$ cat src/rtl/uart_tx_peri.sv
// 8N1 UART transmitter on the core peripheral bus, fed by a small transmit FIFO; RD is combinational.
// Latency: tx falls one cycle after a store to an idle block; no backpressure, stores into a full FIFO are dropped and set ovf.
module uart_tx_fifo #(
    parameter int DEPTH = 4,
    parameter int WIDTH = 8,
    localparam int CW = $clog2(DEPTH + 1)
) (
    input  logic             clk,
    input  logic             rst,
    input  logic             push,
    input  logic [WIDTH-1:0] push_dat,
    input  logic             pop,
    output logic [WIDTH-1:0] head_dat,
    output logic [CW-1:0]    count,
    output logic             full,
    output logic             empty
);
    localparam int PW = $clog2(DEPTH);

    logic [WIDTH-1:0] mem [DEPTH];
    logic [PW-1:0]    wr_ptr;
    logic [PW-1:0]    rd_ptr;
    logic             do_push;
    logic             do_pop;

    assign full     = count == CW'(DEPTH);
    assign empty    = count == '0;
    assign do_push  = push && !full;
    assign do_pop   = pop && !empty;
    assign head_dat = mem[rd_ptr];

    // Pointers wrap naturally because DEPTH is a power of two.
    always_ff @(posedge clk) begin
        if (rst) begin
            wr_ptr <= '0;
            rd_ptr <= '0;
            count  <= '0;
        end else begin
            if (do_push) wr_ptr <= wr_ptr + PW'(1);
            if (do_pop)  rd_ptr <= rd_ptr + PW'(1);
            if (do_push && !do_pop)      count <= count + CW'(1);
            else if (!do_push && do_pop) count <= count - CW'(1);
        end
    end

    always_ff @(posedge clk) begin
        if (do_push) mem[wr_ptr] <= push_dat;
    end
endmodule

module uart_tx_peri #(
    parameter int FIFO_DEPTH     = 4,
    parameter int BAUD_DIV_RESET = 868
) (
    input  logic        clk,
    input  logic        rst,
    input  logic [4:0]  A,
    input  logic [31:0] WD,
    input  logic        WE,
    output logic [31:0] RD,
    output logic        tx
);
    localparam int CW = $clog2(FIFO_DEPTH + 1);
    localparam logic [1:0] IDLE  = 2'd0;
    localparam logic [1:0] START = 2'd1;
    localparam logic [1:0] DATA  = 2'd2;
    localparam logic [1:0] STOP  = 2'd3;

    logic [1:0]    state;
    logic [15:0]   div;
    logic [15:0]   bit_len;
    logic [15:0]   cnt;
    logic [7:0]    shift;
    logic [2:0]    bit_idx;
    logic          ovf;
    logic [7:0]    head_dat;
    logic [CW-1:0] count;
    logic          full;
    logic          empty;
    logic          busy;
    logic          sel_data;
    logic          sel_stat;
    logic          sel_div;
    logic          push;
    logic          pop;
    logic          bit_end;
    logic          unused_bits;

    assign unused_bits = ^{WD[31:16], A[1:0]};

    assign sel_data = A[4:2] == 3'd0;
    assign sel_stat = A[4:2] == 3'd1;
    assign sel_div  = A[4:2] == 3'd2;
    assign push     = WE && sel_data;
    assign bit_end  = cnt == bit_len - 16'd1;
    // The FIFO is popped either from IDLE or straight out of a finishing stop bit.
    assign pop      = ((state == IDLE) || ((state == STOP) && bit_end)) && !empty;
    assign busy     = !empty || (state != IDLE);

    uart_tx_fifo #(.DEPTH(FIFO_DEPTH), .WIDTH(8)) u_fifo (
        .clk      (clk),
        .rst      (rst),
        .push     (push),
        .push_dat (WD[7:0]),
        .pop      (pop),
        .head_dat (head_dat),
        .count    (count),
        .full     (full),
        .empty    (empty)
    );

    always_comb begin
        RD = '0;
        case (A[4:2])
            3'd1:    RD = {16'b0, 8'(count), 4'b0, ovf, empty, full, busy};
            3'd2:    RD = {16'b0, div};
            default: RD = '0;
        endcase
    end

    always_ff @(posedge clk) begin
        if (rst) begin
            state   <= IDLE;
            tx      <= 1'b1;
            ovf     <= 1'b0;
            div     <= 16'(BAUD_DIV_RESET);
            bit_len <= 16'(BAUD_DIV_RESET);
            cnt     <= '0;
            shift   <= '0;
            bit_idx <= '0;
        end else begin
            // An overflowing push wins over a simultaneous clear.
            if (push && full)                 ovf <= 1'b1;
            else if (WE && sel_stat && WD[3]) ovf <= 1'b0;

            if (WE && sel_div) div <= (WD[15:0] < 16'd2) ? 16'd2 : WD[15:0];

            case (state)
                IDLE: begin
                    tx <= 1'b1;
                    if (pop) begin
                        shift   <= head_dat;
                        bit_len <= div;
                        cnt     <= '0;
                        tx      <= 1'b0;
                        state   <= START;
                    end
                end
                START: begin
                    if (bit_end) begin
                        cnt     <= '0;
                        tx      <= shift[0];
                        bit_idx <= '0;
                        state   <= DATA;
                    end else begin
                        cnt <= cnt + 16'd1;
                    end
                end
                DATA: begin
                    if (bit_end) begin
                        cnt <= '0;
                        if (bit_idx == 3'd7) begin
                            tx    <= 1'b1;
                            state <= STOP;
                        end else begin
                            tx      <= shift[bit_idx + 3'd1];
                            bit_idx <= bit_idx + 3'd1;
                        end
                    end else begin
                        cnt <= cnt + 16'd1;
                    end
                end
                STOP: begin
                    if (bit_end) begin
                        cnt <= '0;
                        if (pop) begin
                            shift   <= head_dat;
                            bit_len <= div;
                            tx      <= 1'b0;
                            state   <= START;
                        end else begin
                            state <= IDLE;
                        end
                    end else begin
                        cnt <= cnt + 16'd1;
                    end
                end
                default: state <= IDLE;
            endcase
        end
    end
endmodule
$ cat config.mk
export PLATFORM = asap7
export DESIGN_NAME = uart_tx_peri
export DESIGN_NICKNAME = d
export VERILOG_FILES = /design/src/rtl/uart_tx_peri.sv
export SDC_FILE = /design/constraint.sdc
export NUM_CORES = 1
export LEC_CHECK = 0
export BUFFER_PORTS_ARGS = -buffer_cell BUFx2_ASAP7_75t_R
export CAP_MARGIN = 20
export CORE_UTILIZATION = 59
export CORNER = WC
export DETAILED_ROUTE_END_ITERATION = 10
export GPL_ROUTABILITY_DRIVEN = 0
export PLACE_DENSITY = 0.8
export SYNTH_ARGS = -nofsm -noshare
export SYNTH_HDL_FRONTEND = slang
export SYNTH_SLANG_ARGS = --single-unit
$ cat constraint.sdc
# times in ps, capacitances in fF
create_clock -name clk -period 674 [get_ports clk]
set_input_delay 67.4 -clock clk [delete_from_list [all_inputs] [get_ports clk]]
set_output_delay 67.4 -clock clk [all_outputs]
set_load 2 [all_outputs]
; After elaboration in Yosys (flattened, before gate mapping)
; Memories as Yosys holds them, arrays and structs flattened. A register that Yosys moved wholly into a read port is not among the register bits.
; Cells that the tools add are included.
[classes]
muxes = 39
n_addsub = 7
n_eq_ne = 15
reduce_logical = 30
magnitude_cmp = 2
[op_table]
columns = op, n
row1 = case mux 16 bit (2 select lines), 3
row2 = 2-to-1 mux 16 bit, 5
row3 = adder 16 x 1 -> 16 bit (second input constant), 1
row4 = == test 16 bit, 1
row5 = < comparator 16 x 2 -> 1 bit (second input constant), 1
row6 = 2-to-1 mux 8 bit, 2
row7 = case mux 8 bit (2 select lines), 1
row8 = subtractor 16 x 1 -> 16 bit (second input constant), 1
row9 = 2-to-1 mux 3 bit, 5
row10 = 2-to-1 mux 2 bit, 7
row11 = 2-to-1 mux 1 bit, 12
row12 = logical AND 1 bit, 11
row13 = != test 2 bit (second input constant), 5
row14 = nonzero test 2 bit, 5
row15 = case mux 2 bit (4 select lines), 1
row16 = AND reduction 4 bit, 2
row17 = adder 3 x 1 -> 3 bit (second input constant), 2
row18 = == test 3 bit (second input constant), 2
row19 = logical NOT 3 bit, 2
row20 = case mux 3 bit (2 select lines), 1
row21 = AND reduction 5 bit, 1
row22 = adder 2 x 1 -> 2 bit (second input constant), 2
row23 = == test 2 bit (second input constant), 2
row24 = logical NOT 1 bit, 4
row25 = other kinds (12), 14
[word_totals]
mem_count = 1
regBits = 70
ramBits = 32
wordCells = 105
inputBits = 40
out_inout_bits = 33
[memory_table]
columns = memory, words, width, rd, rd_ports_with_merged_regs, wr, line
row1 = u_fifo.mem, 4, 8, 1, 1, 1, 20  ; logic [WIDTH-1:0] mem [DEPTH];

; Logic depth before layout (Yosys ltp)
; Gate-level depths: netlist (run 1).
[depth]
ltp_word = 9
ltp_mapped = 11
ltp_nobuf = 8

; Cells and area by module
; Synthesis (run 1) repeated with hierarchy kept, for this count alone.
[unflattened]
hier_cells = 687
hier_area_um2 = 86.212
[modules_own_cells]
columns = module, n_inst, seq_area_each_um2, area_per_inst_um2, cells_per_inst
row1 = uart_tx_peri, 1, 18.371, 57.358, 457
row2 = uart_tx_fifo, 1, 11.956, 28.854, 230

; Worst setup path after synthesis (run 1)
; No wires, ideal clock.
[synth_path]
path_type = reg-to-reg
from = register bit_len[0]
to = register bit_len[12]
arrival_time_ps = 590.0
required_ps = 646.7
path_slack_ps = 56.6
stages_incl_launch_ff = 12
cell_sequence = DFFHQNx1 AND3x1 BUFx3 AND4x1 XOR2x1 AND4x1 AND5x1 OAI21x1 BUFx3 NAND2x1 OA211x2 BUFx3
[synth_via]
elab_chain_cells = 8
word_cells_on_any_way = 10
[synth_lines]
columns = element, line
row1 = from (decl), 71  ; logic [15:0] bit_len;
row2 = from (signal assigned), 127  ; bit_len <= 16'(BAUD_DIV_RESET);
row3 = from (signal assigned), 143  ; bit_len <= div;
row4 = from (signal assigned), 178  ; bit_len <= div;
row5 = subtractor 16 x 1 -> 16 bit *, 95  ; assign bit_end = cnt == bit_len - 16'd1;
row6 = == test 16 bit *, 95
row7 = logical AND 1 bit, 97  ; assign pop = ((state == IDLE) || ((state == STOP) && bit_end)) && !empty;
row8 = logical OR 1 bit, 97
row9 = logical AND 1 bit, 97
row10 = 2-to-1 mux 16 bit (2 in series), --
row11 = case mux 16 bit (2 select lines), --
; Every way passes the cells marked *; elsewhere a longest branch is shown, timed or not. The select of a mux whose other input is x is not followed.
; A chain may end at the register's enable or synchronous reset.

; Worst setup path in the final report (run 1)
[layout_path]
from = register bit_len[4]
to = register cnt[4]
[layout_via]
elab_chain_cells = 6
word_cells_on_any_way = 8
[layout_lines]
columns = element, line
row1 = subtractor 16 x 1 -> 16 bit *, 95
row2 = == test 16 bit *, 95
row3 = logical AND 1 bit, 97
row4 = logical OR 1 bit, 97
row5 = logical AND 1 bit, 97
row6 = != test 2 x 1 -> 1 bit (no line), --
row7 = to (signal assigned), 156  ; cnt <= cnt + 16'd1;
row8 = to (signal assigned), 170  ; cnt <= cnt + 16'd1;
row9 = to (signal assigned), 185  ; cnt <= cnt + 16'd1;
row10 = to (decl), 72  ; logic [15:0] cnt;
; Every way passes the cells marked *; elsewhere a longest branch is shown, timed or not.

==> results of run 1 <==
[per-stage QoR]
stage	setup WS, ps	cell area, um^2
6_report	20.09	89.11
5_1_grt	2.918	89.11
4_1_cts	31.37	89.11
3_5_place_dp	38.63	86.02
3_3_place_gp	42.59	86.02
2_1_floorplan	56.65	86.14
[worst register-to-register path, stage delays in order (launching register included)]
cell	delay (ps)
DFFHQNx1	102
AND4x1	91
AND4x1	73
XOR2x1	38
AND4x1	53
AND4x1	87
NOR2x1	93
OA21x2	77
AND2x2	39
[logic make-up after synthesis]
kind of cell	after synthesis
DFF	104
and+or+nand+nor	233
buffers and inverters	138
xor gates and xnor gates	30
AOI/OAI and AO/OA	177
other	1
[synthesized netlist by cell type]
cell type / n / area, um^2
OAI21x1: 15 / 1.750
OA211x2: 43 / 5.016
TIELOx1: 1 / 0.04374
AO21x1: 38 / 3.324
OR5x1: 7 / 0.8165
BUFx3: 17 / 1.487
AND2x2: 27 / 2.362
BUFx2: 70 / 5.103
NAND2x1: 86 / 7.523
BUFx6f: 1 / 0.1458
AOI21x1: 13 / 1.516
AO211x2: 1 / 0.2333
OR3x1: 28 / 2.449
OA21x2: 43 / 4.389
XNOR2x2: 18 / 2.887
AO32x1: 3 / 0.3499
AOI211x1: 10 / 1.750
OR2x2: 13 / 1.137
AO221x1: 2 / 0.2916
AND5x1: 6 / 0.6998
AND4x1: 12 / 1.225
NOR2x1: 14 / 1.225
NAND3x1: 1 / 0.1604
OAI22x1: 5 / 0.7290
NOR3x1: 1 / 0.1604
INVx1: 50 / 2.187
AOI221x1: 4 / 0.8165
AND3x1: 30 / 2.624
OR4x1: 8 / 0.8165
XOR2x2: 11 / 1.764
DFFHQNx1: 104 / 30.33
XOR2x1: 1 / 0.1750
[area by class of cell]
cell class,instances,share of cell area (%)
clock buffers,11,1.603
clock inverters,5,1.865
inverters,50,2.471
multi-input cells,440,51.83
flip-flops and latches,104,34.03
well taps,88,2.880
tie cells,16,0.7853
repair buffers,55,4.532
[sequential cells by signal (all words and copies together) (netlist names), named ones only]
register	count
bit_idx	3
bit_len	16
cnt	16
div	16
ovf	1
shift	8
state	2
tx	1
u_fifo.count	3
u_fifo.mem	32
u_fifo.rd_ptr	2
u_fifo.wr_ptr	2
[per-layer routing]
metal,vias to the layer above,share of wire (%)
M2,3153,39
M1,2274,-
M4,39,7.8
M3,290,51
M6,0,0
M7,-,0
M5,0,2.1
[worst min-delay path by stage]
stage,endpoint,slack [ps],depth (start not counted)
after floorplan,shift[7],81,1
after global placement,shift[6],86,1
after detailed placement,shift[7],87,1
after CTS,u_fifo.mem[0][0],5,2
after global routing,u_fifo.mem[0][0],0.9,2
final,u_fifo.mem[0][0],8,2
[report_power, final]
| part | leakage [uW] | internal [uW] | switching [uW] |
|---|---|---|---|
| sequential | 0.302 | 182 | 22.3 |
| combinational | 0.767 | 88.0 | 91.5 |
| clock | 0.0361 | 37.0 | 53.6 |
| total | 1.11 | 307 | 167 |
==> results.py, run 1 <==
metrics = {
    "finish": {
        "area_growth_pct": 4.246,
        "final_cell_mix": "DFFHQNx1 (104), NAND2x1 (86), BUFx2 (54)",
        "finalNonFillerCells": 769,
        "multi_input_area_um2": 46.19,
        "seq_area_um2": 30.33,
        "fillers": 724,
        "final_nets": 716,
        "drive_above_1_share_pct": 33.48,
        "diodes": 0,
        "final_common_cell": "DFFHQNx1",
        "fin_util_pct": 62.57,
    },
    "sta": {
        "finalSetupViolations": 0,
        "fin_crit_sh_pct": 97.02,
        "setup-tns-final_ps": 0,
        "worst_pin_slew_ps": 240.4,
        "hold_viol": 0,
        "maxSlewHeadroom_pct": 24.87,
        "rsz0062_at_grt": "no",
        "fin_skew_ps": 9.013,
        "max_freq_mhz": 1529,
        "period_minus_slack_ps": 653.9,
        "fin_hold_ws_ps": 7.518,
        "slew_viol_final": 0,
    },
    "die": {
        "ios": 73,
        "dieWidth_um": 14.04,
        "initial_utilization_pct": 60.02,
        "rows": 44,
        "die_h_um": 14.04,
        "design.die.area_um2": 197.0,
        "core_um2": 142.4,
    },
    "worst_setup_path": {
        "critPathBufInv": 0,
        "regToRegStartpoint": "bit_len[4]",
        "cp_cell_sequence": "AND4x1, AND4x1, XOR2x1, AND4x1, AND4x1, NOR2x1, OA21x2, AND2x2",
        "critPathMostFrequentCell": "AND4x1",
        "startpoint": "bit_len[4]",
        "worst_r2r_endpoint": "cnt[4]",
        "critical_path.max_stage_delay_ps": 102,
        "critical_path.slowest_cell": "DFFHQNx1",
        "cp_max_fo": 12,
        "r2r_setup_slack_ps": 20,
        "r2r_cells": 8,
        "cp_top_family": "simple AND/OR/NAND/NOR gates",
        "worstPathArrival_ps": 753,
        "cp-endpoint": "cnt[4]",
        "required_ps": 773,
        "worstSetupEndpointType": "flip-flop",
        "start_kind": "flip-flop",
        "worstSetupPathType": "reg2reg",
        "cp_num_cells": 8,
    },
    "global_routing": {
        "m4_usage_pct": 3.009,
        "grt_max_degree": 44,
        "gr-total-overflow": 0,
        "grt_pass1_wl_mm": 2.464,
        "gr-max-usage-layer": "M2",
        "grtUsagem3_pct": 20.06,
        "grt_pass1_vias": 5227,
        "grtUsageTotal_pct": 9.665,
        "use_m2_pct": 22.00,
    },
    "hold_path": {
        "hold_path_class": "in2reg",
        "min_from": "WD[0]",
    },
    "routing": {
        "via_per_inst": 7.485,
        "ant_nets": 0,
        "wire_per_inst_um": 1.996,
        "drt_first_pass_iters": 4,
        "wl_m4_um": 119,
        "routedLengthm2_um": 604,
        "route.vias.total": 5756,
        "routed_wl_mm": 1.535,
        "drt_iter0_markers": 90,
        "m3_length_um": 779,
        "drc": 0,
    },
    "clock_tree": {
        "clk_path_buf_depth": 2,
        "holdBufCountCts": 0,
        "htree_levels": 3,
        "clock_latency_ps": 102,
        "clock-sinks": 104,
        "postCtsSetupRepairBufs": 0,
        "numCtsBuffers": 9,
        "cts_tree": "built",
        "cts_root_buf": "BUFx4",
        "cts_resized": 0,
        "path_clk_slew_ps": 50,
    },
    "place": {
        "dpl.hpwl_mm": 1.113,
        "dp_cells": 753,
        "port_buffers": 38,
    },
    "synthesis": {
        "syn_area_um2": 85.48,
        "synthAdderAreaFrac_pct": 0,
        "syn_area_per_cell_um2": 0.1252,
        "synthXorXnorAreaFrac_pct": 5.646,
        "ys_ff_latch": 104,
        "synth-compound-area-share_pct": 23.59,
        "yosysSeqAreaShare_pct": 35.48,
        "synth_comb_area_leader": "simple AND/OR/NAND/NOR gates",
        "synth-simple-area-share_pct": 24.80,
        "syn_inst": 683,
        "yosysUniqueCellTypes": 32,
        "ys_warn_count": 1,
    },
    "power": {
        "p_leak_uw": 1.105,
        "irDropWorstVdd_v": 0.001719,
        "power_density_mw_per_mm2": 5338,
        "p_total_uw": 475.7,
    },
    "flow_run": {
        "cap_violations": 0,
    },
    "run_status": {
        "status": "completed",
    },
}
No activity file was read; power rests on OpenSTA's default activity.
==> run 2: changes to the inputs <==
Settings changed: ABC_AREA from default to 1.
==> run 2 against run 1 <==
- core utilization up 4.0 points
- total power is 43% higher
- first-iteration DRC count is 52% higher
- count of clock-buffer cells in the layout unchanged
- critical path depth is 6 higher
- synthesized cell count rose by 9.1%
- wire length up 5.9%
- cell count up 16%
- via count is 6.2% higher
- setup slack lost 2.9 ps
- global-route usage increased by 0.34 points
- non-clock buffer count rose by 31
- critical path type unchanged
- largest power group is now combinational cells
==> results.py, run 2 <==
metrics = {
    "global_routing": {
        "grt_max_degree": 41,
        "grt_pass1_vias": 5611,
        "grtUsageTotal_pct": 10.00,
        "gr-total-overflow": 0,
        "grt_pass1_wl_mm": 2.573,
    },
    "die": {
        "initial_utilization_pct": 60.83,
        "core_um2": 144.3,
        "dieWidth_um": 14.20,
        "design.die.area_um2": 201.6,
        "die_h_um": 14.20,
        "ios": 73,
        "rows": 44,
    },
    "synthesis": {
        "synth_common_cells": "INVx1 (106), DFFHQNx1 (104), AO21x1 (90)",
        "syn_area_um2": 87.80,
        "synth_area_leaders": "DFFHQNx1 (35%), AO21x1 (9.0%), NOR2x1 (7.6%)",
        "synth_flop_cell": "DFFHQNx1",
        "yosysSeqAreaShare_pct": 34.54,
        "ys_warn_count": 1,
        "synth_top_area_share_pct": 34.54,
        "yosysMostFrequentCell": "INVx1",
        "synth_top_area_cell": "DFFHQNx1",
        "syn_inst": 745,
        "yosysUniqueCellTypes": 33,
        "async_flop_share_pct": 0,
        "ys_ff_latch": 104,
        "syn_area_per_cell_um2": 0.1179,
    },
    "sta": {
        "setup-tns-final_ps": 0,
        "fin_crit_sh_pct": 97.45,
        "hold_viol": 0,
        "max_freq_mhz": 1523,
        "finalSetupViolations": 0,
        "maxSlewHeadroom_pct": 18.13,
        "worst_pin_slew_ps": 262.0,
        "period_minus_slack_ps": 656.8,
        "fin_skew_ps": 8.399,
        "slew_viol_final": 0,
    },
    "worst_setup_path": {
        "r2r_cells": 14,
        "start_kind": "flip-flop",
        "worstSetupEndpointType": "flip-flop",
        "cp_max_fo": 7,
        "required_ps": 751,
        "worstSetupPathType": "reg2reg",
        "worstPathArrival_ps": 734,
    },
    "clock_tree": {
        "cts_root_buf": "BUFx4",
        "numCtsBuffers": 9,
        "clock_latency_ps": 100,
        "path_clk_slew_ps": 49,
        "clk_path_buf_depth": 2,
        "htree_levels": 3,
        "clock-sinks": 104,
        "cts_tree": "built",
    },
    "finish": {
        "drive_above_1_share_pct": 27.39,
        "fillers": 727,
        "final_common_cell": "INVx1",
        "largest_register": "u_fifo.mem",
        "multi_input_area_um2": 48.41,
        "fin_area_um2": 96.13,
        "diodes": 0,
        "seq_area_um2": 30.34,
        "largest_register_ffs": 32,
        "final_nets": 842,
        "final_cell_mix": "INVx1 (105), DFFHQNx1 (103), AO21x1 (90)",
        "area_growth_pct": 9.482,
    },
    "place": {
        "port_buffers": 38,
        "place_area_um2": 90.64,
        "dpl.hpwl_mm": 1.198,
    },
    "routing": {
        "routedLengthm2_um": 644,
        "via_per_inst": 6.827,
        "routed_wl_mm": 1.626,
        "ant_nets": 0,
        "route.vias.total": 6110,
        "wl_m4_um": 169,
        "top_layer_used": "M5",
        "drc": 0,
        "wire_per_inst_um": 1.817,
        "m3_length_um": 781,
        "drt_first_pass_iters": 4,
        "drt_iter0_markers": 137,
    },
    "power": {
        "power_density_mw_per_mm2": 7095,
        "irDropWorstVdd_v": 0.002452,
        "p_total_uw": 682.0,
        "p_leak_uw": 1.177,
    },
    "flow_run": {
        "cap_violations": 0,
    },
    "hold_path": {
        "hold_path_class": "in2reg",
        "hold-path-cell-count": 3,
    },
    "run_status": {
        "status": "completed",
    },
}
==> run 2: cell types whose count changed after synthesis, moves of 21 or more <==
cell and delta:
OA211x2 -33, INVx1 +56, AO21x1 +52, BUFx2 -21, NOR2x1 +62, AOI21x1 +22
==> run 2: worst max-delay path, cell delays in order, from the launching register on <==
cell      delay (ps)
DFFHQNx1         102
NAND2x2           46
NOR2x2            55
NAND3x1           47
XOR2x2            49
NOR2x1            23
NAND3x1           18
NOR2x1            25
NAND2x2           26
AOI21x1           68
BUFx3             57
BUFx2             31
NAND2x1           22
AOI21x1           20
OA21x2            42
==> run 2: path summary, 6_finish.rpt <==
path         slack, ps           to   startpoint
max                 17    flip-flop   bit_len[0]
min                 22       div[9]        WD[9]
max reg2reg         17    flip-flop   bit_len[0]
min reg2reg         85  bit_len[15]  bit_len[15]
==> run 2: cell type report <==
type                    instances  share of cell area (%)
tie cells                      16                  0.7280
inverters                     107                   4.945
repair buffers                 86                   6.810
flip-flops and latches        104                   31.56
well taps                      88                   2.669
repair inverters                1                 0.07584
multi-input cells             477                   50.36
clock buffers                  11                   1.623
clock inverters                 5                   1.229
==> run 2: timing repair <==
item	CTS	global route
endpoints found under the setup margin	2	21
pin swaps	0	4
endpoints found under the hold margin	12	3
setup buffers	0	19
gates resized for setup	1	5
hold buffers	12	2
cloned	0	2
==> run 2: cells by family after synthesis <==
| kind of cell | share of synthesized area [%] |
|---|---|
| compound gates | 25.04 |
| xor+xnor | 3.670 |
| buf+inv | 10.41 |
| flops | 34.54 |
| other cells | 0.04982 |
| simple gates | 26.29 |
==> run 2: report_power, final <==
part	internal [uW]	switching (uW)	total (uW)
sequential	202	28.8	231
combinational	161	196	357
clock	40.4	53.3	93.7
==> run 2: routing by layer <==
metal / GRT usage (%) / vias to the layer above
M7: 0 / -
M6: 0 / 0
M5: 1.987 / 0
M4: 3.268 / 37
M3: 19.76 / 311
M2: 23.62 / 3286
M1: - / 2476
==> run 2: per-stage QoR <==
stage               hold WS, ps  instances  util (%)  worst slack, ps
finish                    22.11        895     66.60            17.22
global route              14.56        895     66.60           -1.049
CTS                       1.740        873     65.31           0.2418
detailed placement        85.20        845     62.80            5.661
global placement          85.17        845     62.80            15.05
floorplan                 79.41        760         -            37.39
==> run 3: changes to the inputs <==
Settings changed: CORE_ASPECT_RATIO from default to 0.5.
==> run 3 against run 2 <==
- combinational power decreased by 7.0%
- wire length fell by 4.2%
- highest routed layer unchanged
- flip-flop and latch count is the same
==> results.py, run 3 (synthesized netlist as in run 2, its figures left out) <==
metrics = {
    "worst_setup_path": {
        "cp_max_fo": 28,
        "r2r_setup_slack_ps": 23,
        "worstSetupEndpointType": "flip-flop",
        "required_ps": 752,
        "worstSetupPathType": "reg2reg",
        "start_kind": "flip-flop",
        "worstPathArrival_ps": 730,
    },
    "finish": {
        "multi_input_area_um2": 48.35,
        "fin_util_pct": 64.90,
        "final_cell_mix": "INVx1 (104), DFFHQNx1 (104), AO21x1 (90)",
        "diodes": 0,
        "drive_above_1_share_pct": 25.70,
        "seq_area_um2": 30.33,
        "fin_area_um2": 93.28,
        "final_nets": 827,
        "fillers": 786,
        "largest_register_ffs": 32,
        "area_growth_pct": 6.243,
        "largest_register": "u_fifo.mem",
    },
    "clock_tree": {
        "clock_latency_ps": 99,
        "cts_root_buf": "BUFx4",
        "cts_tree": "built",
        "clk_path_buf_depth": 2,
        "htree_levels": 3,
        "path_clk_slew_ps": 45,
        "clock-sinks": 104,
        "numCtsBuffers": 9,
    },
    "routing": {
        "drc": 0,
        "via_per_inst": 6.992,
        "routed_wl_mm": 1.558,
        "m3_length_um": 761,
        "drt_iter0_markers": 122,
        "route.vias.total": 5957,
        "drt_first_pass_iters": 2,
        "routedLengthm2_um": 638,
        "wire_per_inst_um": 1.829,
        "wl_m4_um": 120,
        "ant_nets": 0,
    },
    "die": {
        "rows": 31,
        "die_h_um": 10.63,
        "design.die.area_um2": 204.6,
        "dieWidth_um": 19.25,
        "core_um2": 143.7,
        "initial_utilization_pct": 61.09,
        "ios": 73,
    },
    "sta": {
        "worst_pin_slew_ps": 266.4,
        "fin_crit_sh_pct": 96.64,
        "finalSetupViolations": 0,
        "fin_skew_ps": 7.476,
        "maxSlewHeadroom_pct": 16.74,
        "fin_hold_ws_ps": 4.330,
        "max_freq_mhz": 1535,
        "slew_viol_final": 0,
        "period_minus_slack_ps": 651.3,
        "hold_viol": 0,
    },
    "power": {
        "power_density_mw_per_mm2": 7009,
        "p_leak_uw": 1.150,
        "irDropWorstVdd_v": 0.002404,
    },
    "global_routing": {
        "grtUsageTotal_pct": 9.409,
        "grt_pass1_wl_mm": 2.470,
        "grt_pass1_vias": 5372,
        "m4_usage_pct": 2.799,
        "gr-max-usage-layer": "M2",
        "use_m2_pct": 22.03,
        "gr-total-overflow": 0,
        "grtUsagem3_pct": 18.83,
        "grt_max_degree": 29,
    },
    "hold_path": {
        "hold_path_class": "in2reg",
    },
    "flow_run": {
        "cap_violations": 0,
    },
    "place": {
        "port_buffers": 38,
        "place_area_um2": 89.81,
        "dpl.hpwl_mm": 1.143,
    },
    "run_status": {
        "status": "completed",
    },
}
-- run 3: worst paths after layout --
kind	startpoint	end	cells past startpoint
worst max register to register	bit_len[3]	shift[6]	12
worst max-delay path	bit_len[3]	shift[6]	12
worst min-delay path	WD[2]	u_fifo.mem[2][2]	2
worst min register to register	bit_len[15]	bit_len[15]	1
-- run 3: layout make-up --
type / instances / share of cell area (%)
clock inverters: 2 / 0.2501
well taps: 62 / 1.938
tie cells: 16 / 0.7502
clock buffers: 12 / 1.797
multi-input cells: 477 / 51.83
flip-flops and latches: 104 / 32.51
inverters: 107 / 5.111
repair buffers: 72 / 5.814
-- run 3: through the flow --
step	instances	power [uW]	worst slack (ps)	setup TNS, ps
after global routing	852	678.0	-6.791	-11.60
after floorplan	760	535.6	37.39	0
after global placement	819	555.5	26.37	0
after CTS	839	642.2	10.83	0
final	852	653.8	22.66	0
after detailed placement	819	558.7	17.05	0
-- run 3: critical path, stage by stage, from the launching register on --
cell and delay [ps]:
DFFHQNx1 112, NAND2x1 52, BUFx2 50, NOR3x1 37
NAND3x1 41, OAI21x1 33, NOR2x1 27, AOI211x1 28
NAND2x2 38, AOI21x1 56, INVx5 66, AO21x1 45
AND3x1 37
-- run 3: what timing repair did --
action,CTS,global route
setup buffers,0,6
endpoints found under the hold margin,6,6
endpoints found under the setup margin,0,5
gates resized for setup,0,3
hold buffers,6,6
-- run 3: routing by layer --
| layer | up-vias | part of all wire [%] |
|---|---|---|
| M2 | 3185 | 41 |
| M5 | 0 | 2.4 |
| M7 | - | 0 |
| M6 | 0 | 0 |
| M4 | 48 | 7.7 |
| M3 | 279 | 49 |
| M1 | 2445 | - |
-- run 3: power breakdown --
| group | switching [uW] | leakage, uW | internal [uW] |
|---|---|---|---|
| clock | 49.0 | 0.0351 | 39.4 |
| combinational | 185 | 0.825 | 147 |
| sequential | 30.8 | 0.290 | 202 |
| total | 265 | 1.15 | 388 |
